<file path="src/rtl/time_entry_pkg.sv">
// Shared types, keypad layout and HH:MM limits for the time entry controller.
package time_entry_pkg;

    // Controller sequencing states
    typedef enum logic [2:0] {
        IDLE   = 3'd0,
        ENTRY  = 3'd1,
        CHECK  = 3'd2,
        COMMIT = 3'd3,
        ERROR  = 3'd4
    } state_t;

    // Key codes: 0..9 are BCD digits, the rest are control keys
    typedef logic [3:0] key_code_t;

    localparam key_code_t KEY_CLEAR = 4'hA;
    localparam key_code_t KEY_ENTER = 4'hB;
    localparam key_code_t KEY_NONE  = 4'hF;

    // Keypad layout:
    //   row0: 1 2 3 A
    //   row1: 4 5 6 B
    //   row2: 7 8 9 C
    //   row3: * 0 # D
    localparam logic [1:0] ROW_BOTTOM = 2'd3;
    localparam logic [1:0] COL_LETTER = 2'd3;
    localparam logic [1:0] COL_STAR   = 2'd0;
    localparam logic [1:0] COL_ZERO   = 2'd1;
    localparam logic [1:0] COL_HASH   = 2'd2;

    // HH:MM digit limits
    localparam logic [3:0] MAX_H1      = 4'd2;
    localparam logic [3:0] MAX_H0_HIGH = 4'd3;
    localparam logic [3:0] MAX_M1      = 4'd5;
    localparam logic [3:0] MAX_DIGIT   = 4'd9;

    // Number of BCD digits in a complete entry
    localparam logic [2:0] FULL_COUNT = 3'd4;

    // Translate a keypad position to a key code
    function automatic key_code_t decode_key(input logic [1:0] row, input logic [1:0] col);
        key_code_t code;
        if (col == COL_LETTER) begin
            code = KEY_NONE;
        end else if (row == ROW_BOTTOM) begin
            case (col)
                COL_STAR: code = KEY_CLEAR;
                COL_ZERO: code = 4'd0;
                COL_HASH: code = KEY_ENTER;
                default:  code = KEY_NONE;
            endcase
        end else begin
            // Rows 0..2 hold digits 1..9 laid out three per row
            code = (key_code_t'(row) * 4'd3) + key_code_t'(col) + 4'd1;
        end
        return code;
    endfunction

    function automatic logic is_digit(input key_code_t code);
        return (code <= MAX_DIGIT);
    endfunction

    // A BCD HHMM value is a legal 24-hour time of day
    function automatic logic time_is_valid(input logic [15:0] v);
        logic [3:0] h1;
        logic [3:0] h0;
        logic [3:0] m1;
        logic [3:0] m0;
        logic       hours_ok;
        h1 = v[15:12];
        h0 = v[11:8];
        m1 = v[7:4];
        m0 = v[3:0];
        if (h1 < MAX_H1) begin
            hours_ok = (h0 <= MAX_DIGIT);
        end else if (h1 == MAX_H1) begin
            hours_ok = (h0 <= MAX_H0_HIGH);
        end else begin
            hours_ok = 1'b0;
        end
        return hours_ok && (m1 <= MAX_M1) && (m0 <= MAX_DIGIT);
    endfunction

endpackage

</file>
<file path="src/rtl/time_entry_ctrl_keypad_event.sv">
// Keypad front end: synchronises the asynchronous key strobe, produces one
// event per rising edge of it, and decodes the row/column into a key code.
module keypad_event
    import time_entry_pkg::*;
(
    input  logic      clk,
    input  logic      reset,
    input  logic [1:0] key_row_i,
    input  logic [1:0] key_col_i,
    input  logic      keypad_int_i,
    output logic      key_valid_o,
    output key_code_t key_code_o
);

    logic s1_q;
    logic s2_q;
    logic s2_d_q;

    // Two-flop synchroniser plus one delay flop for edge detection
    always_ff @(posedge clk) begin
        if (reset) begin
            s1_q   <= 1'b0;
            s2_q   <= 1'b0;
            s2_d_q <= 1'b0;
        end else begin
            s1_q   <= keypad_int_i;
            s2_q   <= s1_q;
            s2_d_q <= s2_q;
        end
    end

    // Row/col are stable by the time the synchronised edge appears, so they
    // are decoded directly; letter keys never produce an event.
    always_comb begin
        key_code_o  = decode_key(key_row_i, key_col_i);
        key_valid_o = s2_q & ~s2_d_q & (key_code_o != KEY_NONE);
    end

endmodule

</file>
<file path="src/rtl/time_entry_ctrl.sv">
// Sequences four-digit HH:MM entry from the keypad, validates it and issues a
// one-cycle load of the entered time, or flags an entry error.
module time_entry_ctrl
    import time_entry_pkg::*;
#(
    parameter int TIMEOUT_CYCLES = 1000,
    parameter int ERR_CYCLES     = 4
) (
    input  logic        clk,
    input  logic        reset,
    input  logic [1:0]  key_row,
    input  logic [1:0]  key_col,
    input  logic        keypad_int,
    output logic [15:0] key_buffer,
    output logic [2:0]  digit_count,
    output logic        entry_active,
    output logic        time_load,
    output logic [15:0] time_value,
    output logic        entry_error
);

    localparam int TW = (TIMEOUT_CYCLES > 1) ? $clog2(TIMEOUT_CYCLES) : 1;
    localparam int EW = (ERR_CYCLES > 1) ? $clog2(ERR_CYCLES) : 1;
    localparam logic [TW-1:0] TMO_LAST = TW'(TIMEOUT_CYCLES - 1);
    localparam logic [EW-1:0] ERR_LAST = EW'(ERR_CYCLES - 1);

    logic      key_valid;
    key_code_t key_code;

    keypad_event u_keypad_event (
        .clk          (clk),
        .reset        (reset),
        .key_row_i    (key_row),
        .key_col_i    (key_col),
        .keypad_int_i (keypad_int),
        .key_valid_o  (key_valid),
        .key_code_o   (key_code)
    );

    state_t        state_q, state_d;
    logic [15:0]   buf_q, buf_d;
    logic [2:0]    cnt_q, cnt_d;
    logic [TW-1:0] tmo_q, tmo_d;
    logic [EW-1:0] err_q, err_d;
    logic [15:0]   tval_q, tval_d;
    logic          load_q, load_d;
    logic          active_q, active_d;
    logic          error_q, error_d;

    // Next-state, buffer and timer logic for the entry sequence
    always_comb begin
        state_d = state_q;
        buf_d   = buf_q;
        cnt_d   = cnt_q;
        tmo_d   = tmo_q;
        err_d   = err_q;
        tval_d  = tval_q;

        case (state_q)
            IDLE: begin
                if (key_valid && is_digit(key_code)) begin
                    buf_d   = {buf_q[11:0], key_code};
                    cnt_d   = 3'd1;
                    tmo_d   = '0;
                    state_d = ENTRY;
                end
            end

            ENTRY: begin
                if (key_valid) begin
                    // Any accepted key, even an ignored fifth digit, restarts
                    // the inactivity timer and beats a coincident expiry.
                    tmo_d = '0;
                    if (is_digit(key_code)) begin
                        if (cnt_q != FULL_COUNT) begin
                            buf_d = {buf_q[11:0], key_code};
                            cnt_d = cnt_q + 3'd1;
                        end
                    end else if (key_code == KEY_CLEAR) begin
                        buf_d   = '0;
                        cnt_d   = '0;
                        state_d = IDLE;
                    end else if (key_code == KEY_ENTER) begin
                        err_d   = '0;
                        state_d = (cnt_q == FULL_COUNT) ? CHECK : ERROR;
                    end
                end else if (tmo_q == TMO_LAST) begin
                    buf_d   = '0;
                    cnt_d   = '0;
                    tmo_d   = '0;
                    state_d = IDLE;
                end else begin
                    tmo_d = tmo_q + 1'b1;
                end
            end

            CHECK: begin
                if (time_is_valid(buf_q)) begin
                    tval_d  = buf_q;
                    state_d = COMMIT;
                end else begin
                    err_d   = '0;
                    state_d = ERROR;
                end
            end

            COMMIT: begin
                buf_d   = '0;
                cnt_d   = '0;
                state_d = IDLE;
            end

            ERROR: begin
                // Buffer stays visible while the error is shown
                if (err_q == ERR_LAST) begin
                    buf_d   = '0;
                    cnt_d   = '0;
                    err_d   = '0;
                    state_d = IDLE;
                end else begin
                    err_d = err_q + 1'b1;
                end
            end

            default: begin
                buf_d   = '0;
                cnt_d   = '0;
                state_d = IDLE;
            end
        endcase

        load_d   = (state_d == COMMIT);
        active_d = (state_d == ENTRY);
        error_d  = (state_d == ERROR);
    end

    // State, buffer, timers and registered outputs
    always_ff @(posedge clk) begin
        if (reset) begin
            state_q  <= IDLE;
            buf_q    <= '0;
            cnt_q    <= '0;
            tmo_q    <= '0;
            err_q    <= '0;
            tval_q   <= '0;
            load_q   <= 1'b0;
            active_q <= 1'b0;
            error_q  <= 1'b0;
        end else begin
            state_q  <= state_d;
            buf_q    <= buf_d;
            cnt_q    <= cnt_d;
            tmo_q    <= tmo_d;
            err_q    <= err_d;
            tval_q   <= tval_d;
            load_q   <= load_d;
            active_q <= active_d;
            error_q  <= error_d;
        end
    end

    assign key_buffer   = buf_q;
    assign digit_count  = cnt_q;
    assign entry_active = active_q;
    assign time_load    = load_q;
    assign time_value   = tval_q;
    assign entry_error  = error_q;

endmodule

</file>
<file path="config.mk">
export PLATFORM = ihp-sg13g2
export DESIGN_NAME = time_entry_ctrl
export DESIGN_NICKNAME = d
export VERILOG_FILES = /design/src/rtl/time_entry_pkg.sv /design/src/rtl/time_entry_ctrl_keypad_event.sv /design/src/rtl/time_entry_ctrl.sv
export SDC_FILE = /design/constraint.sdc
export NUM_CORES = 1
export LEC_CHECK = 0
export BUFFER_PORTS_ARGS = -buffer_cell sg13g2_buf_4
export CORE_ASPECT_RATIO = 1.5
export CORE_UTILIZATION = 45
export CTS_CLUSTER_DIAMETER = 50
export DETAILED_ROUTE_END_ITERATION = 10
export PLACE_DENSITY = 0.77
export SETUP_SLACK_MARGIN = 0.4
export SYNTH_ARGS = -nofsm -noshare
export SYNTH_HDL_FRONTEND = slang
export SYNTH_SLANG_ARGS = --single-unit
</file>
<file path="constraint.sdc">
create_clock -name clk -period 3.9 [get_ports clk]
set_clock_uncertainty 0.2 [all_clocks]
set_input_delay 0 -clock clk [delete_from_list [all_inputs] [get_ports clk]]
set_output_delay 0 -clock clk [all_outputs]
set_load 0.03 [all_outputs]
</file>
<file path="ihp-sg13g2_excerpts/config.mk">
# From ihp-sg13g2/config.mk (excerpt)
# The design's config.mk overrides what is set with ?=.
export DONT_USE_CELLS += \
sg13g2_lgcp_1 \
sg13g2_sighold \
sg13g2_slgcp_1 \
sg13g2_dfrbp_2
export CORE_MARGIN ?= 17.5
export PLACE_DENSITY ?= 0.65
export MIN_ROUTING_LAYER    ?= Metal2
export MAX_ROUTING_LAYER    ?= Metal5
</file>
<file path="ihp-sg13g2_excerpts/tech.lef">
# From ihp-sg13g2/lef/sg13g2_tech.lef (excerpt)
LAYER Metal2
  TYPE ROUTING ;
  DIRECTION VERTICAL ;
  PITCH 0.48 ;
  WIDTH 0.20 ;
END Metal2
LAYER Metal3
  TYPE ROUTING ;
  DIRECTION HORIZONTAL ;
  PITCH 0.42 ;
  WIDTH 0.20 ;
END Metal3
LAYER Metal4
  TYPE ROUTING ;
  DIRECTION VERTICAL ;
  PITCH 0.48 ;
  WIDTH 0.20 ;
END Metal4
LAYER Metal5
  TYPE ROUTING ;
  DIRECTION HORIZONTAL ;
  PITCH 0.42 ;
  WIDTH 0.20 ;
END Metal5
# From ihp-sg13g2/lef/sg13g2_stdcell.lef (excerpt)
SITE CoreSite
  CLASS CORE ;
  SIZE 0.48 BY 3.78 ;
END CoreSite
</file>
<file path="ihp-sg13g2_excerpts/setRC.tcl">
# From ihp-sg13g2/setRC.tcl (excerpt)
# kohm/um and pF/um, for estimates until the routed wires are extracted.
set_layer_rc -layer Metal2 -resistance 2.53519E-03 -capacitance 1.69121E-04
set_layer_rc -layer Metal3 -resistance 1.54329E-03 -capacitance 1.82832E-04
set_layer_rc -layer Metal4 -resistance 6.31424E-04 -capacitance 1.66454E-04
set_layer_rc -layer Metal5 -resistance 6.84051E-04 -capacitance 8.57431E-05
set_wire_rc -signal -resistance 2.07259E-03 -capacitance 1.73072E-04
set_wire_rc -clock -resistance 2.48603E-03 -capacitance 1.44812E-04
</file>
<file path="ihp-sg13g2_excerpts/cells.lib">
/* Parts of the Liberty data used for synthesis and timing (excerpt, values as in the source).
   Cells: for some kinds of gate, the type with the most total area after synthesis of the first
   run. It also covers part of the worst setup path after synthesis of the first run. Delay tables
   are given for some arcs of that path, cut to the rows and columns near its slews and loads. Of an
   arc's conditions, only those that set its delay on the path are kept. Further tables are
   examples, with their first few index points only. Other cells, attributes and tables are omitted.
   */
/* ihp-sg13g2/lib/sg13g2_stdcell_typ_1p20V_25C.lib */
library (sg13g2_stdcell_typ_1p20V_25C) {
  delay_model : table_lookup;
  capacitive_load_unit (1,pf);
  leakage_power_unit : "1pW";
  time_unit : "1ns";
  voltage_unit : "1V";
  nom_temperature : 25;
  nom_voltage : 1.2;
  operating_conditions (sg13g2_stdcell_typ_1p20V_25C) {
    process : 1;
    temperature : 25;
    voltage : 1.2;
  }
  power_lut_template (POWER_7x7ds1) {
    variable_1 : input_transition_time;
    variable_2 : total_output_net_capacitance;
  }
  lu_table_template (TIMING_DELAY_7x7ds1) {
    variable_1 : input_net_transition;
    variable_2 : total_output_net_capacitance;
  }
  power_lut_template (passive_POWER_7x1ds1) {
    variable_1 : input_transition_time;
  }
  cell (sg13g2_a21oi_1) {
    area : 9.072;
    pin (Y) {
      direction : "output";
      function : "!((A1*A2)+B1)";
      timing () {
        related_pin : "A1";
        timing_sense : negative_unate;
        timing_type : combinational;
        cell_fall (TIMING_DELAY_7x7ds1) {
          index_1 ("0.0186, 0.0966");
          index_2 ("0.001, 0.0234");
          values ( \
            "0.0394872, 0.134277", \
            "0.0686326, 0.176287" \
          );
        }
      }
    }
    pin (A1) {
      direction : "input";
      capacitance : 0.00301392;
      rise_capacitance : 0.00298592;
      fall_capacitance : 0.00304192;
    }
    pin (A2) {
      direction : "input";
      capacitance : 0.00304949;
      rise_capacitance : 0.00309582;
      fall_capacitance : 0.00300316;
    }
    pin (B1) {
      direction : "input";
      capacitance : 0.00287829;
      rise_capacitance : 0.0029488;
      fall_capacitance : 0.00280779;
    }
  }
  cell (sg13g2_buf_2) {
    area : 9.072;
    pin (X) {
      direction : "output";
      function : "A";
      timing () {
        related_pin : "A";
        timing_sense : positive_unate;
        timing_type : combinational;
        cell_rise (TIMING_DELAY_7x7ds1) {
          index_1 ("0.0186, 0.0966");
          index_2 ("0.001, 0.0468, 0.078");
          values ( \
            "0.0560683, 0.126202, 0.169967", \
            "0.0935084, 0.164723, 0.20844" \
          );
        }
      }
    }
    pin (A) {
      direction : "input";
      capacitance : 0.00261926;
      rise_capacitance : 0.002663;
      fall_capacitance : 0.00257552;
    }
  }
  cell (sg13g2_dfrbpq_1) {
    area : 48.9888;
    cell_leakage_power : 510.516;
    pin (Q) {
      direction : "output";
      function : "IQ";
      timing () {
        related_pin : "CLK";
        timing_sense : non_unate;
        timing_type : rising_edge;
        cell_rise (TIMING_DELAY_7x7ds1) {
          index_1 ("0.0186, 0.0966");
          index_2 ("0.039, 0.0648");
          values ( \
            "0.264872, 0.336742", \
            "0.303134, 0.374646" \
          );
        }
      }
    }
    pin (CLK) {
      direction : "input";
      capacitance : 0.00276968;
      rise_capacitance : 0.00296935;
      fall_capacitance : 0.00253673;
      internal_power () {
        rise_power (passive_POWER_7x1ds1) {
          index_1 ("0.0186, 0.0966, 0.174");
          values ( \
            "0.0110468, 0.0106605, 0.0106869" \
          );
        }
      }
    }
    pin (D) {
      direction : "input";
      capacitance : 0.00141962;
      rise_capacitance : 0.00140953;
      fall_capacitance : 0.00142972;
    }
    pin (RESET_B) {
      direction : "input";
      capacitance : 0.00508666;
      rise_capacitance : 0.00509659;
      fall_capacitance : 0.00507838;
    }
    ff (IQ,IQN) {
      clear : "RESET_B'";
      clocked_on : "CLK";
      next_state : "D";
    }
  }
  cell (sg13g2_mux2_1) {
    area : 18.144;
    cell_leakage_power : 246.339;
    pin (X) {
      direction : "output";
      function : "(!S*A0)+(S*A1)";
      timing () {
        related_pin : "S";
        timing_sense : negative_unate;
        timing_type : combinational;
        when : "(A0 * !A1)";
        cell_fall (TIMING_DELAY_7x7ds1) {
          index_1 ("0.174, 0.3294, 0.6408");
          index_2 ("0.001, 0.0234, 0.039");
          values ( \
            "0.193266, 0.259153, 0.295551", \
            "0.223782, 0.289763, 0.326061", \
            "0.268417, 0.334422, 0.370815" \
          );
        }
      }
      internal_power () {
        related_pin : "S";
        rise_power (POWER_7x7ds1) {
          index_1 ("0.0186, 0.0966");
          index_2 ("0.001, 0.0234");
          values ( \
            "0.00907677, 0.00945737", \
            "0.00898543, 0.00934673" \
          );
        }
      }
    }
    pin (A0) {
      direction : "input";
      capacitance : 0.00278055;
      rise_capacitance : 0.00282301;
      fall_capacitance : 0.00273808;
    }
    pin (A1) {
      direction : "input";
      capacitance : 0.00288461;
      rise_capacitance : 0.0029269;
      fall_capacitance : 0.00284232;
    }
    pin (S) {
      direction : "input";
      capacitance : 0.00505031;
      rise_capacitance : 0.00509659;
      fall_capacitance : 0.00500403;
    }
  }
  cell (sg13g2_nand2b_1) {
    area : 9.072;
    cell_leakage_power : 128.618;
    pin (Y) {
      direction : "output";
      function : "!(!A_N*B)";
    }
    pin (A_N) {
      direction : "input";
      capacitance : 0.00224218;
      rise_capacitance : 0.0022721;
      fall_capacitance : 0.00221226;
    }
    pin (B) {
      direction : "input";
      capacitance : 0.00302537;
      rise_capacitance : 0.00314371;
      fall_capacitance : 0.00290704;
    }
  }
  cell (sg13g2_nor2b_1) {
    area : 9.072;
    pin (Y) {
      direction : "output";
      function : "!(A+!B_N)";
      timing () {
        related_pin : "B_N";
        timing_sense : positive_unate;
        timing_type : combinational;
        cell_fall (TIMING_DELAY_7x7ds1) {
          index_1 ("0.0186, 0.0966, 0.174");
          index_2 ("0.001, 0.0234");
          values ( \
            "0.0589287, 0.112919", \
            "0.0923238, 0.147495", \
            "0.113054, 0.169206" \
          );
        }
      }
    }
    pin (A) {
      direction : "input";
      capacitance : 0.00292348;
      rise_capacitance : 0.00299738;
      fall_capacitance : 0.00284958;
    }
    pin (B_N) {
      direction : "input";
      capacitance : 0.00226593;
      rise_capacitance : 0.00229613;
      fall_capacitance : 0.00223574;
    }
  }
  cell (sg13g2_o21ai_1) {
    area : 9.072;
    cell_leakage_power : 126.64;
    pin (Y) {
      direction : "output";
      function : "!((A1+A2)*B1)";
      timing () {
        related_pin : "A1";
        timing_sense : negative_unate;
        timing_type : combinational;
        cell_rise (TIMING_DELAY_7x7ds1) {
          index_1 ("0.0186, 0.0966");
          index_2 ("0.001, 0.0234");
          values ( \
            "0.0668415, 0.223627", \
            "0.0953483, 0.256032" \
          );
        }
      }
    }
    pin (A1) {
      direction : "input";
      capacitance : 0.00337155;
      rise_capacitance : 0.00346418;
      fall_capacitance : 0.00327892;
    }
    pin (A2) {
      direction : "input";
      capacitance : 0.0033406;
      rise_capacitance : 0.00352754;
      fall_capacitance : 0.00315366;
    }
    pin (B1) {
      direction : "input";
      capacitance : 0.00320963;
      rise_capacitance : 0.00329962;
      fall_capacitance : 0.00311964;
    }
  }
  cell (sg13g2_or2_1) {
    area : 9.072;
    pin (X) {
      direction : "output";
      function : "(A+B)";
      timing () {
        related_pin : "A";
        timing_sense : positive_unate;
        timing_type : combinational;
        cell_rise (TIMING_DELAY_7x7ds1) {
          index_1 ("0.0966, 0.174, 0.3294, 0.6408");
          index_2 ("0.001, 0.0234");
          values ( \
            "0.0935304, 0.160028", \
            "0.117497, 0.184864", \
            "0.152188, 0.221451", \
            "0.198737, 0.275622" \
          );
        }
      }
    }
    pin (A) {
      direction : "input";
      capacitance : 0.00246875;
      rise_capacitance : 0.0024593;
      fall_capacitance : 0.00247819;
    }
    pin (B) {
      direction : "input";
      capacitance : 0.00229712;
      rise_capacitance : 0.00234896;
      fall_capacitance : 0.00224527;
    }
  }
}
</file>
After elaboration in Yosys (flattened, before gate mapping)
Cells that the tools add are included.
{ "classes": {"addsub": 5, "multipliers": 1, "magnitude_cmp": 6, "eq_ne": 28, "muxes": 43, "bitwise_logic": 4, "reduce_logical": 11} }
{ "op_table": {"columns": ["cell", "n"], "rows": [
  ["16-bit 2-to-1 mux", 7],
  ["16-bit case mux with 4 select lines", 1],
  ["3-bit 2-to-1 mux", 16],
  ["10-bit 2-to-1 mux", 3],
  ["3-bit case mux with 4 select lines", 2],
  ["10-bit case mux with 2 select lines", 1],
  ["2-bit != test, second input constant", 7],
  ["4-bit less-or-equal comparator, second input constant", 3],
  ["2-bit 2-to-1 mux", 6],
  ["4-bit != test, second input constant", 3],
  ["4-bit case mux with 3 select lines", 1],
  ["6-bit AND reduction", 2],
  ["10-bit by 1-bit adder with 10-bit output, second input constant", 1],
  ["10-bit == test, second input constant", 1],
  ["3-bit == test, second input constant", 3],
  ["2-bit == test, second input constant", 4],
  ["4-bit == test, second input constant", 2],
  ["4-bit 2-to-1 mux", 2],
  ["3-bit by 1-bit == test with 1-bit output, second input constant", 2],
  ["3-bit by 2-bit == test with 1-bit output, second input constant", 2],
  ["3-bit != test, second input constant", 2],
  ["2-bit case mux with 3 select lines", 1],
  ["4-bit by 1-bit adder with 4-bit output, second input constant", 1],
  ["4-bit by 2-bit adder with 4-bit output", 1],
  ["17 further kinds", 24]
]} }
{ "totals": {"register_bits": 56, "inputBits": 7, "output_inout_bits": 38, "word_cells": 110} }

Logic depth before layout (Yosys ltp)
Gate-level depths: netlist of the first run.
{ "logic_depth": {"word_depth": 12, "mapped_depth": 9, "depth_no_buf": 6} }

Modules after synthesis
Synthesis of the first run repeated with hierarchy kept, for this count alone.
{ "hier_totals": {"hier_cells": 379, "area_unflattened_um2": 5709.8} }
{ "by_module_without_submodules": {"columns": ["module", "instances", "cells_each", "area_per_inst_um2", "seq_area_each_um2"], "rows": [
  ["time_entry_ctrl", 1, 353, 5336.1, 2547.4],
  ["keypad_event", 1, 26, 373.7, 147.0]
]} }

Least setup slack after synthesis of the first run
OpenSTA, ideal clock, no wires.
{ "synth_timing": {"path_kind": "register to register", "from": "register buf_q[11] (netlist: key_buffer[11])", "to": "register tval_q[11] (netlist: time_value[11])", "setup_time_ps": 122, "arrival_ps": 1270, "required_ps": 3578, "setup_slack_ps": 2307, "path_stages_with_launch": 9, "n_path_buf": 2, "synth_period_minus_slack_ps": 1593, "path_cell_list": "dfrbpq_1 -> or2_1 -> a21oi_1 -> o21ai_1 -> or3_1 -> buf_2 -> buf_1 -> mux2_1 -> nor2b_1"} }
{ "synth_via": {"elab_chain_len": 7, "word_cells_on_any_way": 8, "classes_between": "2 x order compare; 3 x mux; 3 x reduce/logical"} }
{ "synth_rtl": {"columns": ["item", "line_no", "rtl"], "rows": [
  ["from (decl)", "time_entry_ctrl.sv:41", "logic [15:0] buf_q, buf_d;"],
  ["from (signal assigned)", "time_entry_ctrl.sv:151", "buf_q <= buf_d;"],
  ["4-bit by 2-bit less-or-equal comparator with 1-bit output", "time_entry_pkg.sv:77", "hours_ok = (h0 <= MAX_H0_HIGH);"],
  ["1-bit 2-to-1 mux", "time_entry_pkg.sv:76", "end else if (h1 == MAX_H1) begin"],
  ["1-bit 2-to-1 mux", "time_entry_pkg.sv:74", "if (h1 < MAX_H1) begin"],
  ["1-bit 2-to-1 mux", "time_entry_ctrl.sv:59", "case (state_q)"],
  ["1-bit logical AND (2 in a row)", "time_entry_pkg.sv:81", "return hours_ok && (m1 <= MAX_M1) && (m0 <= MAX_DIGIT);"],
  ["2-bit AND reduction (no line)", null, null],
  ["to (signal assigned)", "time_entry_ctrl.sv:155", "tval_q <= tval_d;"],
  ["to (decl)", "time_entry_ctrl.sv:45", "logic [15:0] tval_q, tval_d;"]
]} }
Parallel ways exist; a longest one is shown, timed or not. The select of a mux whose other input is x is not followed.
A chain may end at the register's enable or synchronous reset.

Final worst setup path of the first run
{ "layout_timing": {"from": "input key_col[0]", "to": "register buf_q[9] (netlist: key_buffer[9])"} }
{ "layout_via": {"elab_chain_len": 9, "word_cells_on_any_way": 22, "classes_between": "2 x add/sub; 1 x order compare; 9 x eq/ne; 6 x mux; 1 x bitwise; 3 x reduce/logical"} }
{ "layout_rtl": {"columns": ["item", "line_no", "rtl"], "rows": [
  ["from (decl)", "time_entry_ctrl.sv:12", "input logic [1:0] key_col,"],
  ["4-bit by 2-bit adder with 4-bit output, or another cell as far along", "time_entry_pkg.sv:54", "code = (key_code_t'(row) * 4'd3) + key_code_t'(col) + 4'd1;"],
  ["4-bit by 1-bit adder with 4-bit output / 4-bit case mux with 3 select lines (equally long branches)", "time_entry_pkg.sv:54, time_entry_pkg.sv:46", null],
  ["4-bit 2-to-1 mux", "time_entry_pkg.sv:45", "end else if (row == ROW_BOTTOM) begin"],
  ["4-bit 2-to-1 mux *", "time_entry_pkg.sv:43", "if (col == COL_LETTER) begin"],
  ["branches (longest 5 deep; another with 4-bit less-or-equal comparator)", null, null]
]} }
Every way passes the cells marked *.

Cells and area after synthesis of the first run, for the excerpt's cell types
{ "synth_cells_by_type": {"columns": ["lib_cell", "n", "area_um2"], "rows": [
  ["dfrbpq_1", 55, 2694.4],
  ["mux2_1", 16, 290.3],
  ["o21ai_1", 31, 281.2],
  ["nand2b_1", 28, 254.0],
  ["a21oi_1", 25, 226.8],
  ["nor2b_1", 21, 190.5],
  ["or2_1", 4, 36.3],
  ["buf_2", 1, 9.1],
  ["types not in the excerpt (23)", 120, 1175.7],
  ["all cells", 301, 5158.3]
]} }

Slew, load and delay along the worst setup path after synthesis of the first run
OpenSTA, ideal clock, no wires.
{ "synth_path_start": {"path_kind": "register to register", "launch_clk_at_ns": 0.0000} }
{ "synth_arcs": {"columns": ["lib_cell", "pins", "edge_in_out", "in_slew_ns", "fanout", "load_pF", "arc_delay_ns", "out_arrival_ns"], "rows": [
  ["dfrbpq_1", "CLK to Q", "rise to rise", 0.0000, 6, 0.0444, 0.2707, 0.2707],
  ["or2_1", "A to X", "rise to rise", 0.1870, 1, 0.0030, 0.1264, 0.3971],
  ["a21oi_1", "A1 to Y", "rise to fall", 0.0293, 1, 0.0033, 0.0533, 0.4504],
  ["o21ai_1", "A1 to Y", "fall to rise", 0.0581, 3, 0.0087, 0.1358, 0.5862],
  ["or3_1", "C to X", "rise to rise", 0.1243, 1, 0.0027, 0.1058, 0.6920],
  ["buf_2", "A to X", "rise to rise", 0.0261, 8, 0.0380, 0.1164, 0.8083],
  ["buf_1", "A to X", "rise to rise", 0.0870, 10, 0.0418, 0.1966, 1.0049],
  ["mux2_1", "S to X", "rise to fall", 0.1782, 1, 0.0022, 0.1977, 1.2027],
  ["nor2b_1", "B_N to Y", "fall to fall", 0.0366, 1, 0.0014, 0.0677, 1.2704]
]} }
{ "synth_path_end": {"arrival_ns": 1.2704, "required_ns": 3.5776, "setup_slack_ns": 2.3073} }

==> results of run 1 <==
-- metrics by stage --
stage,cells,setup WS [ns],hold WS [ns]
finish,419,1.69,0.0728
global route,419,1.52,0.0711
CTS,419,1.72,0.0741
detailed placement,401,1.81,-0.0354
global placement,401,1.91,-0.0436
floorplan,355,2.31,-0.110
-- repair_timing --
action | 4_1_cts | 5_1_grt
resized for setup | 0 | 0
hold endpoints to repair | 23 | 0
hold buffers | 8 | 0
-- worst paths after layout --
check,start,to,slack [ns],cells past startpoint
setup / recovery,key_col[0],key_buffer[9],1.69,10
setup reg to reg,tmo_q[0],key_buffer[9],1.75,8
hold reg to reg,u_keypad_event.s1_q,u_keypad_event.s2_q,0.07,1
hold / removal,u_keypad_event.s1_q,u_keypad_event.s2_q,0.07,1
-- flip-flops by register name, summed over array words and instances, names as in the netlist --
name,cells
digit_count,3
entry_active,1
err_q,2
key_buffer,16
state_q,3
time_load,1
time_value,16
tmo_q,10
u_keypad_event.s1_q,1
u_keypad_event.s2_d_q,1
u_keypad_event.s2_q,1
-- area by class of cell --
type / count / area [sq um] / area share
flip-flops and latches: 55 / 2690 / 0.422
multi-input cells: 224 / 2230 / 0.349
repair buffers: 70 / 900 / 0.141
tie cells: 55 / 399 / 0.0625
clock buffers: 9 / 131 / 0.0204
inverters: 5 / 27.2 / 0.00426
clock inverters: 1 / 5.44 / 0.000852
-- power by group --
group          internal [uW]  switching [uW]  total (uW)
Combinational           27.0            38.4        65.5
Sequential               768            5.04         773
Clock                   85.9             116         203
Total                    880             160        1040
-- cell families (layout without fill, tap and decap cells) --
| logic type | after synthesis | after routing |
|---|---|---|
| muxes | 16 | 16 |
| other | 1 | 55 |
| xor gates and xnor gates | 4 | 4 |
| AOI/OAI and AO/OA | 64 | 64 |
| DFF | 55 | 55 |
| and+or+nand+nor | 140 | 140 |
| buffers and inverters | 21 | 85 |
-- synthesized netlist by cell type --
cell	instances
o21ai_1	31
or4_1	2
or3_1	2
a21oi_1	25
nor2_1	20
nor4_1	4
nor3_1	8
a221oi_1	2
a21o_1	3
buf_2	1
nand3_1	21
dfrbpq_1	55
inv_1	5
buf_8	4
a21oi_2	1
and2_1	6
xnor2_1	3
nand2b_1	28
nor2b_1	21
mux2_1	16
buf_4	2
or2_1	4
tiehi	1
nand3b_1	6
buf_1	9
and4_1	1
nand2_1	13
a22oi_1	2
xor2_1	1
and3_1	1
nand4_1	3
-- layout by cell type (no fill, tap or decap), drive strengths merged --
master       instances
nor2b               21
a22oi                2
nor3                 8
and2                 6
nand2               13
nor2                20
o21ai               31
a21o                 3
or4                  2
dlygate4sd3          8
a221oi               2
or2                  4
and4                 1
mux2                16
or3                  2
dfrbpq              55
a21oi               26
buf                 71
inv                  6
xor2                 1
nand3b               6
and3                 1
xnor2                3
tiehi               55
nand2b              28
nor4                 4
nand4                3
nand3               21
-- worst max-delay path: stages --
cell           delay [ns]
dlygate4sd3_1        0.36
buf_4                0.09
nand3b_1             0.25
nand3_1              0.20
mux2_1               0.20
a221oi_1             0.42
buf_1                0.24
buf_1                0.19
nand3_1              0.11
o21ai_1              0.06
-- routing by layer --
metal   GRT usage  vias to the layer above  share of wire
Metal2      0.200                     1017           0.59
Metal1          -                     1268              -
Metal4    0.00251                        0          0.044
Metal3     0.0839                       63           0.37
Metal5          0                        -              0
==> flow_summary_export.csv, run 1 <==
group,metric,value,unit
cts,clockRootBuffer,"buf_4",
finish,antenna_cells,0,
floorplan,rows,34,
worst_setup_path,worst-endpoint-arrival,2.12,ns
synth,post_synth.cell_area_avg,17.1,sq um
synth,synth.largest_area_cell,"dfrbpq_1",
synth,synth_top_area_frac,0.522,
floorplan,n_tap_cell,0,
synth,seq_area_frac_synth,0.522,
global_route,first_global_vias,2390,
detailed_routing,viasPerCell,5.60,
synth,synthCells,301,
detailed_routing,drt-pass1-iter-count,4,
floorplan,die_height,166,um
detailed_routing,num_vias,2348,
synth,synth_simple_gate_area_share,0.247,
placement,post_dp_cell_area,6120,sq um
global_route,groute.usage.overall,0.0675,
timing,finalSetupViolCount,0,
synth,synth_xor_xnor_area_share,0.0113,
detailed_routing,metal4RoutedLength,407,um
global_route,antenna_found_initial,0,
global_route,wire_length_of_the_first_global_routing_pass,15.7,mm
floorplan,coreArea,11200,sq um
synth,syn-cell-area,5160,sq um
synth,synth_comb_area_leader,"simple AND/OR/NAND/NOR gates",
detailed_routing,drc,0,
cts,htree_num_levels,3,
detailed_routing,postRouteAntennaNets,0,
global_route,largest_net_degree_at_the_start_of_global_routing,9,
worst_setup_path,critical_path.max_fanout,8,
pwr,maximum_ir_drop_on_the_vdd_rail,0.00143,V
flow_run,cap_violations,0,
finish,final_util,0.572,
cts,insertion_delay,0.24,ns
timing,achievable-frequency,452,MHz
finish,flow.area_growth_from_synthesis,23.8,%
cts,numCtsBuffers,9,
worst_setup_path,worst_setup_path_start_kind,"primary input",
floorplan,initial_utilization,0.462,
synth,synth_area_leaders,"dfrbpq_1 52%, mux2_1 5.6%, o21ai_1 5.5%",
cts,clkTransAtPathRegs,0.05,ns
floorplan,top_level_ports,45,
worst_setup_path,setup.worst_path.end_class,"flop",
pwr,p_leak,0.330,uW
finish,nFillCells,612,
synth,synth.distinct_cells,31,
floorplan,fp.dieW,122,um
detailed_routing,wl_per_cell,22.1,um
synth,ys_ff_latch,55,
placement,post-dp-hpwl,7.24,mm
timing,post-route-min-period,2.21,ns
cts,cts.sink_count,55,
detailed_routing,wl,9.28,mm
worst_setup_path,cp_data_required_time,3.80,ns
finish,layout-drive-gt1-share,0.129,
worst_setup_path,timing.setup.critical_path_class,"in -> reg",
timing,timing_hold_violations_final,0,
placement,final_weighted_congestion_in_routability_driven_placement,0.502,
placement,numPortBuffers,44,
timing,max_slew.worst_pin.slew,0.466,ns
floorplan,design.die.area,20300,sq um
detailed_routing,detailedRoute.firstIterationViolations,217,
synth,synth-compound-area-share,0.119,
cts,cts_setup_buffers,0,
pwr,power_density,163,nW/um^2
pwr,power.total,1040,uW
detailed_routing,metal3WireLength,3.43,mm
finish,fin_area,6390,sq um
cts,tritoncts_clock_tree,"done",
detailed_routing,wl_metal2,5.44,mm
timing,fanout_violations,0,
timing,fin_tns_setup,0,ns
global_route,global_route.overflow_total,0,
timing,slew_viol_final,0,
finish,nNetsFinal,427,
synth,yosys-mux-area-fraction,0.0563,
synth,yosysWarnings,1,
min_path,hp-class,"reg -> reg",
cts,clock_path_buffers,2,
timing,finalCritPeriodShare,0.567,
timing,grt_setup_unrepaired,"false",
timing,relSlewSlack,0.814,
outcome,run_status,"finished clean",
Power figures use the tool's default switching activity.
==> inputs of run 2 (changes only) <==
- PLACE_DENSITY: 0.77 -> 0.79
- clock period: 3.9 -> 1.85 ns (I/O delays scaled with it)
==> run 2 against run 1 <==
Compared with the run above: sequential power up 110%; setup slack worse by 1.4 ns; clock power up 130%; combinational power rose to 2.8 times the previous value; core utilization rose by 6.5 points; cell count rose by 13%.
==> flow_summary_export.csv, run 2 (synthesized netlist as in run 1, its figures left out) <==
group,metric,value,unit
outcome,run_status,"finished clean",
timing,finalSetupViolCount,0,
finish,antenna_cells,0,
floorplan,rows,34,
detailed_routing,detailedRoute.firstIterationViolations,219,
min_path,min_from,"key_row[0]",
worst_setup_path,critical_path_depth,8,
cts,tritoncts_clock_tree,"done",
placement,place.detailed.instances,409,
placement,post-dp-hpwl,7.45,mm
timing,fanout_violations,0,
placement,post_dp_cell_area,6220,sq um
timing,relSlewSlack,0.838,
global_route,antenna_found_initial,0,
placement,numPortBuffers,44,
timing,postLayoutSetupSlackWorst,0.273,ns
worst_setup_path,cp_data_required_time,1.74,ns
global_route,groute.usage.overall,0.0717,
detailed_routing,viasPerCell,5.68,
timing,grt_setup_unrepaired,"true",
placement,final_weighted_congestion_in_routability_driven_placement,0.489,
worst_setup_path,reg2reg_from,"tmo_q[6]",
cts,cts.sink_count,55,
finish,flow.area_growth_from_synthesis,37.9,%
global_route,wire_length_of_the_first_global_routing_pass,16.6,mm
floorplan,coreArea,11200,sq um
pwr,p_leak,0.305,uW
worst_setup_path,r2r_slack,0.27,ns
timing,achievable-frequency,634,MHz
pwr,power.clock.fraction,0.206,
pwr,maximum_ir_drop_on_the_vdd_rail,0.00171,V
worst_setup_path,reg2reg_to,"key_buffer[7]",
worst_setup_path,timing.setup.critical_path_class,"reg -> reg",
detailed_routing,postRouteAntennaNets,0,
cts,htree_num_levels,3,
floorplan,fp.dieW,122,um
pwr,power_density,321,nW/um^2
worst_setup_path,worst_setup_path_start_kind,"flop",
floorplan,n_tap_cell,0,
cts,numCtsBuffers,9,
floorplan,design.die.area,20300,sq um
pwr,comb_power_share,0.080,
finish,instances_no_fill,472,
pwr,power.switching_fraction,0.156,
global_route,first_global_vias,2531,
flow_run,cap_violations,0,
worst_setup_path,critical_path.max_fanout,7,
min_path,hp-class,"in -> reg",
pwr,p_seq_frac,0.714,
finish,nFillCells,547,
worst_setup_path,worstPathBufferInverterCount,2,
cts,insertion_delay,0.24,ns
cts,clkTransAtPathRegs,0.05,ns
detailed_routing,wl_per_cell,22.6,um
timing,fin_tns_setup,0,ns
worst_setup_path,cp_cell_sequence,"nand3_1 -> or4_1 -> and4_1 -> a221oi_1 -> buf_8 -> buf_16 -> nand3_1 -> o21ai_1",
timing,post-route-min-period,1.58,ns
floorplan,initial_utilization,0.462,
detailed_routing,wl,10.7,mm
worst_setup_path,worst-endpoint-arrival,1.47,ns
floorplan,die_height,166,um
finish,commonest_non_fill_non_tap_cell_in_the_layout,"tiehi",
finish,final_util,0.637,
timing,max_slew.worst_pin.slew,0.405,ns
global_route,largest_net_degree_at_the_start_of_global_routing,9,
min_path,hold_path_cells,6,
timing,finalCritPeriodShare,0.853,
pwr,p_switching,356,uW
worst_setup_path,setup.worst_path.end_class,"flop",
worst_setup_path,path_common_cell,"nand3_1",
detailed_routing,drc,0,
cts,clockRootBuffer,"buf_4",
worst_setup_path,crit_slowest_cell,"or4_1",
worst_setup_path,slowest_delay,0.25,ns
worst_setup_path,number_of_cell_instances_on_the_worst_register_to_register_path,8,
finish,fin_area,7110,sq um
cts,clock_path_buffers,2,
finish,layout-drive-gt1-share,0.218,
finish,layout_common_cells,"55 x tiehi, 54 x buf_4, 54 x buf_1",
placement,pre_cts_slack,0.205,ns
global_route,global_route.overflow_total,0,
worst_setup_path,path_delay_family,"simple AND/OR/NAND/NOR gates",
floorplan,top_level_ports,45,
min_path,worst_hold_path.endpoint,"key_buffer[1]",
finish,nNetsFinal,474,
detailed_routing,num_vias,2681,
timing,timing_hold_violations_final,0,
timing,slew_viol_final,0,
detailed_routing,drt-pass1-iter-count,4,
pwr,power_report.internal_total,1930,uW
run 2: changes by cell type in the layout (fill, tap and decap cells not counted), moves of 6 or more:
| cell | change |
|---|---|
| a21oi_2 | +6 |
| dfrbpq_1 | -18 |
| a21oi_1 | -6 |
| buf_1 | +36 |
| dfrbpq_2 | +18 |
| buf_8 | +6 |
run 2: cell type report:
type                            instances  area, sq um  area share
Timing Repair Buffer                  117         1460       0.206
Sequential cell                        55         2730       0.383
Clock inverter                          1         5.44    0.000765
Clock buffer                           15          174      0.0245
Inverter                                5         27.2     0.00383
Tie cell                               55          399      0.0561
Multi-Input combinational cell        224         2320       0.326
run 2: layer usage:
metal / routed length, um / GRT usage
Metal5: 39 / 0
Metal4: 478 / 0.00114
Metal3: 3890 / 0.0904
Metal2: 6260 / 0.212
run 2: worst reg2reg max path: stages, from the launching register on:
cell,delay (ns)
dfrbpq_2,0.20
nand3_1,0.12
or4_1,0.25
and4_1,0.11
a221oi_1,0.15
buf_8,0.16
buf_16,0.08
nand3_1,0.10
o21ai_1,0.07
run 2: worst max path at each step:
stage | start | to | slack (ns)
floorplan | tmo_q[0] | key_buffer[4] | 0.37
global placement | tmo_q[5] | key_buffer[14] | 0.24
detailed placement | tmo_q[5] | key_buffer[14] | 0.21
CTS | tmo_q[3] | key_buffer[7] | 0.37
global route | tmo_q[6] | key_buffer[7] | 0.18
finish | tmo_q[6] | key_buffer[7] | 0.27
run 2: repair_timing:
action / CTS / global route
gates resized for setup: 24 / 27
setup buffers: 23 / 12
hold buffers: 12 / 0
endpoints found under the setup margin: 34 / 48
hold endpoints to repair: 29 / 0
pin swaps: 7 / 9
run 2: metrics by stage:
step	hold WS, ns	power [uW]
floorplan	-0.110	1750
global placement	-0.0442	1780
CTS	0.0000543	2280
finish	0.0297	2280
global route	0.0210	2360
detailed placement	-0.0430	1790
run 2: power by group through the flow:
stage | clock [uW] | sequential [uW] | combinational [uW]
floorplan | 0 | 1660 | 90.2
global placement | 0 | 1650 | 130
detailed placement | 0 | 1650 | 132
CTS | 488 | 1630 | 166
global route | 537 | 1630 | 198
finish | 470 | 1630 | 183
==> inputs of run 3 (changes only) <==
- BUFFER_PORTS_ARGS: -buffer_cell sg13g2_buf_4 -> -buffer_cell sg13g2_buf_1
- TNS_END_PERCENT: not set -> 10
==> run 3 against run 2 <==
Compared with the run above: count of clock-buffer cells in the layout down 1; cell count shrank 3.2%; maximum frequency rose by 3.7%; non-clock buffer count down 14; setup slack gained 0.057 ns; critical path type unchanged; critical endpoint is now key_buffer[15]; largest power group unchanged.
==> flow_summary_export.csv, run 3 (synthesized netlist as in run 1, its figures left out) <==
group,metric,value,unit
outcome,run_status,"finished clean",
finish,layout-drive-gt1-share,0.0919,
placement,final_weighted_congestion_in_routability_driven_placement,0.502,
cts,numCtsBuffers,9,
worst_setup_path,crit_path_start,"tmo_q[6]",
worst_setup_path,worst-endpoint-arrival,1.43,ns
worst_setup_path,worstPathBufferInverterCount,2,
timing,post-route-min-period,1.52,ns
global_route,first_global_vias,2482,
floorplan,coreArea,11200,sq um
finish,nFillCells,611,
finish,commonest_non_fill_non_tap_cell_in_the_layout,"buf_1",
floorplan,design.die.area,20300,sq um
worst_setup_path,r2r_slack,0.33,ns
timing,finalCritPeriodShare,0.822,
finish,layout_common_cells,"86 x buf_1, 55 x tiehi, 37 x dfrbpq_1",
cts,clkTransAtPathRegs,0.05,ns
detailed_routing,drc,0,
worst_setup_path,crit_path_end,"key_buffer[15]",
detailed_routing,num_vias,2481,
detailed_routing,viasPerCell,5.43,
floorplan,n_tap_cell,0,
timing,achievable-frequency,658,MHz
worst_setup_path,number_of_cell_instances_on_the_worst_register_to_register_path,8,
detailed_routing,detailedRoute.firstIterationViolations,133,
floorplan,initial_utilization,0.462,
placement,numPortBuffers,44,
worst_setup_path,cp_data_required_time,1.76,ns
worst_setup_path,path_common_cell,"nand3_1",
floorplan,top_level_ports,45,
cts,tritoncts_clock_tree,"done",
timing,finalSetupViolCount,0,
global_route,antenna_found_initial,0,
worst_setup_path,timing.setup.critical_path_class,"reg -> reg",
global_route,groute.usage.overall,0.0673,
timing,hold-worst-slack,0.0231,ns
finish,multi_input_comb_area,2240,sq um
floorplan,rows,34,
pwr,power.total,2250,uW
timing,timing_hold_violations_final,0,
timing,fanout_violations,0,
cts,clockRootBuffer,"buf_4",
timing,fin_tns_setup,0,ns
detailed_routing,metal4RoutedLength,400,um
worst_setup_path,critical_path.max_fanout,8,
detailed_routing,wl,9.54,mm
cts,insertion_delay,0.24,ns
pwr,p_leak,0.322,uW
timing,grt_setup_unrepaired,"true",
cts,clock_path_buffers,2,
cts,cts.sink_count,55,
detailed_routing,wl_metal2,5.76,mm
timing,slew_viol_final,0,
floorplan,fp.dieW,122,um
min_path,hp-class,"in -> reg",
worst_setup_path,path_delay_family,"simple AND/OR/NAND/NOR gates",
worst_setup_path,crit_slowest_cell,"or4_1",
placement,post-dp-hpwl,7.25,mm
pwr,maximum_ir_drop_on_the_vdd_rail,0.00325,V
global_route,global_route.overflow_total,0,
finish,layout.area.seq,2730,sq um
worst_setup_path,slowest_delay,0.22,ns
global_route,wire_length_of_the_first_global_routing_pass,15.7,mm
timing,relSlewSlack,0.854,
detailed_routing,postRouteAntennaNets,0,
cts,htree_num_levels,3,
floorplan,die_height,166,um
detailed_routing,wl_per_cell,20.9,um
global_route,largest_net_degree_at_the_start_of_global_routing,9,
worst_setup_path,reg2reg_to,"key_buffer[15]",
worst_setup_path,cp_cell_sequence,"nand3_1 -> or4_1 -> and4_1 -> a221oi_1 -> buf_2 -> buf_8 -> nand3_1 -> o21ai_1",
finish,flow.area_growth_from_synthesis,26.5,%
worst_setup_path,setup.worst_path.end_class,"flop",
worst_setup_path,critical_path_depth,8,
finish,antenna_cells,0,
timing,max_slew.worst_pin.slew,0.365,ns
worst_setup_path,worst_setup_path_start_kind,"flop",
detailed_routing,metal3WireLength,3.37,mm
pwr,power_density,345,nW/um^2
detailed_routing,drt-pass1-iter-count,4,
flow_run,cap_violations,0,
worst_setup_path,reg2reg_from,"tmo_q[6]",
finish,nNetsFinal,460,
==> run 3: cell count changes in the layout (fill, tap and decap cells not counted), sizes merged <==
cell,before,now
buf,120,107
dlygate4sd2,1,0
dlygate4sd3,11,10
==> run 3: through the flow <==
stage	util	worst slack, ns	instances	area, sq um
after global placement	0.529	0.273	412	5910
after detailed placement	0.529	0.196	412	5910
after floorplan	-	0.365	355	5580
final	0.584	0.329	457	6530
after global routing	0.584	0.242	457	6530
after CTS	0.577	0.375	453	6450
==> run 3: repair_timing <==
action,in CTS,in global routing
hold endpoints to repair,17,0
gates resized for setup,21,10
setup buffers,16,4
setup endpoints to repair,33,47
hold buffers,10,0
pin swaps,6,4
==> run 3: cell type report <==
cell class / instances / share of cell area
flip-flops and latches: 55 / 0.418
multi-input cells: 224 / 0.343
repair buffers: 103 / 0.147
tie cells: 55 / 0.0612
clock buffers: 14 / 0.0256
inverters: 5 / 0.00417
clock inverters: 1 / 0.000834
==> run 3: tightest hold or removal path, cell delays in order <==
cell and delay, ns:
buf_1 0.11, nand2_1 0.08, nor4_1 0.05, a21oi_1 0.04, nand2b_1 0.07, a21oi_1 0.06
==> run 3: worst min-delay path by stage <==
stage / slack [ns] / startpoint / cells after the start / endpoint
finish: 0.02 / key_row[1] / 6 / state_q[1]
global route: 0.04 / key_row[1] / 6 / state_q[1]
CTS: 0.0004 / key_row[1] / 6 / state_q[1]
detailed placement: -0.04 / keypad_int / 2 / u_keypad_event.s1_q
global placement: -0.04 / keypad_int / 2 / u_keypad_event.s1_q
floorplan: -0.11 / keypad_int / 1 / u_keypad_event.s1_q
==> run 3: layer usage <==
metal / GRT usage / share of wire
Metal4: 0 / 0.042
Metal5: 0 / 0.00021
Metal3: 0.0868 / 0.35
Metal2: 0.197 / 0.60
==> run 3: where the power goes <==
part           switching [uW]  internal, uW  total [uW]
clock network             249           211         461
registers                7.73          1620        1630
logic                    90.3          70.1         161
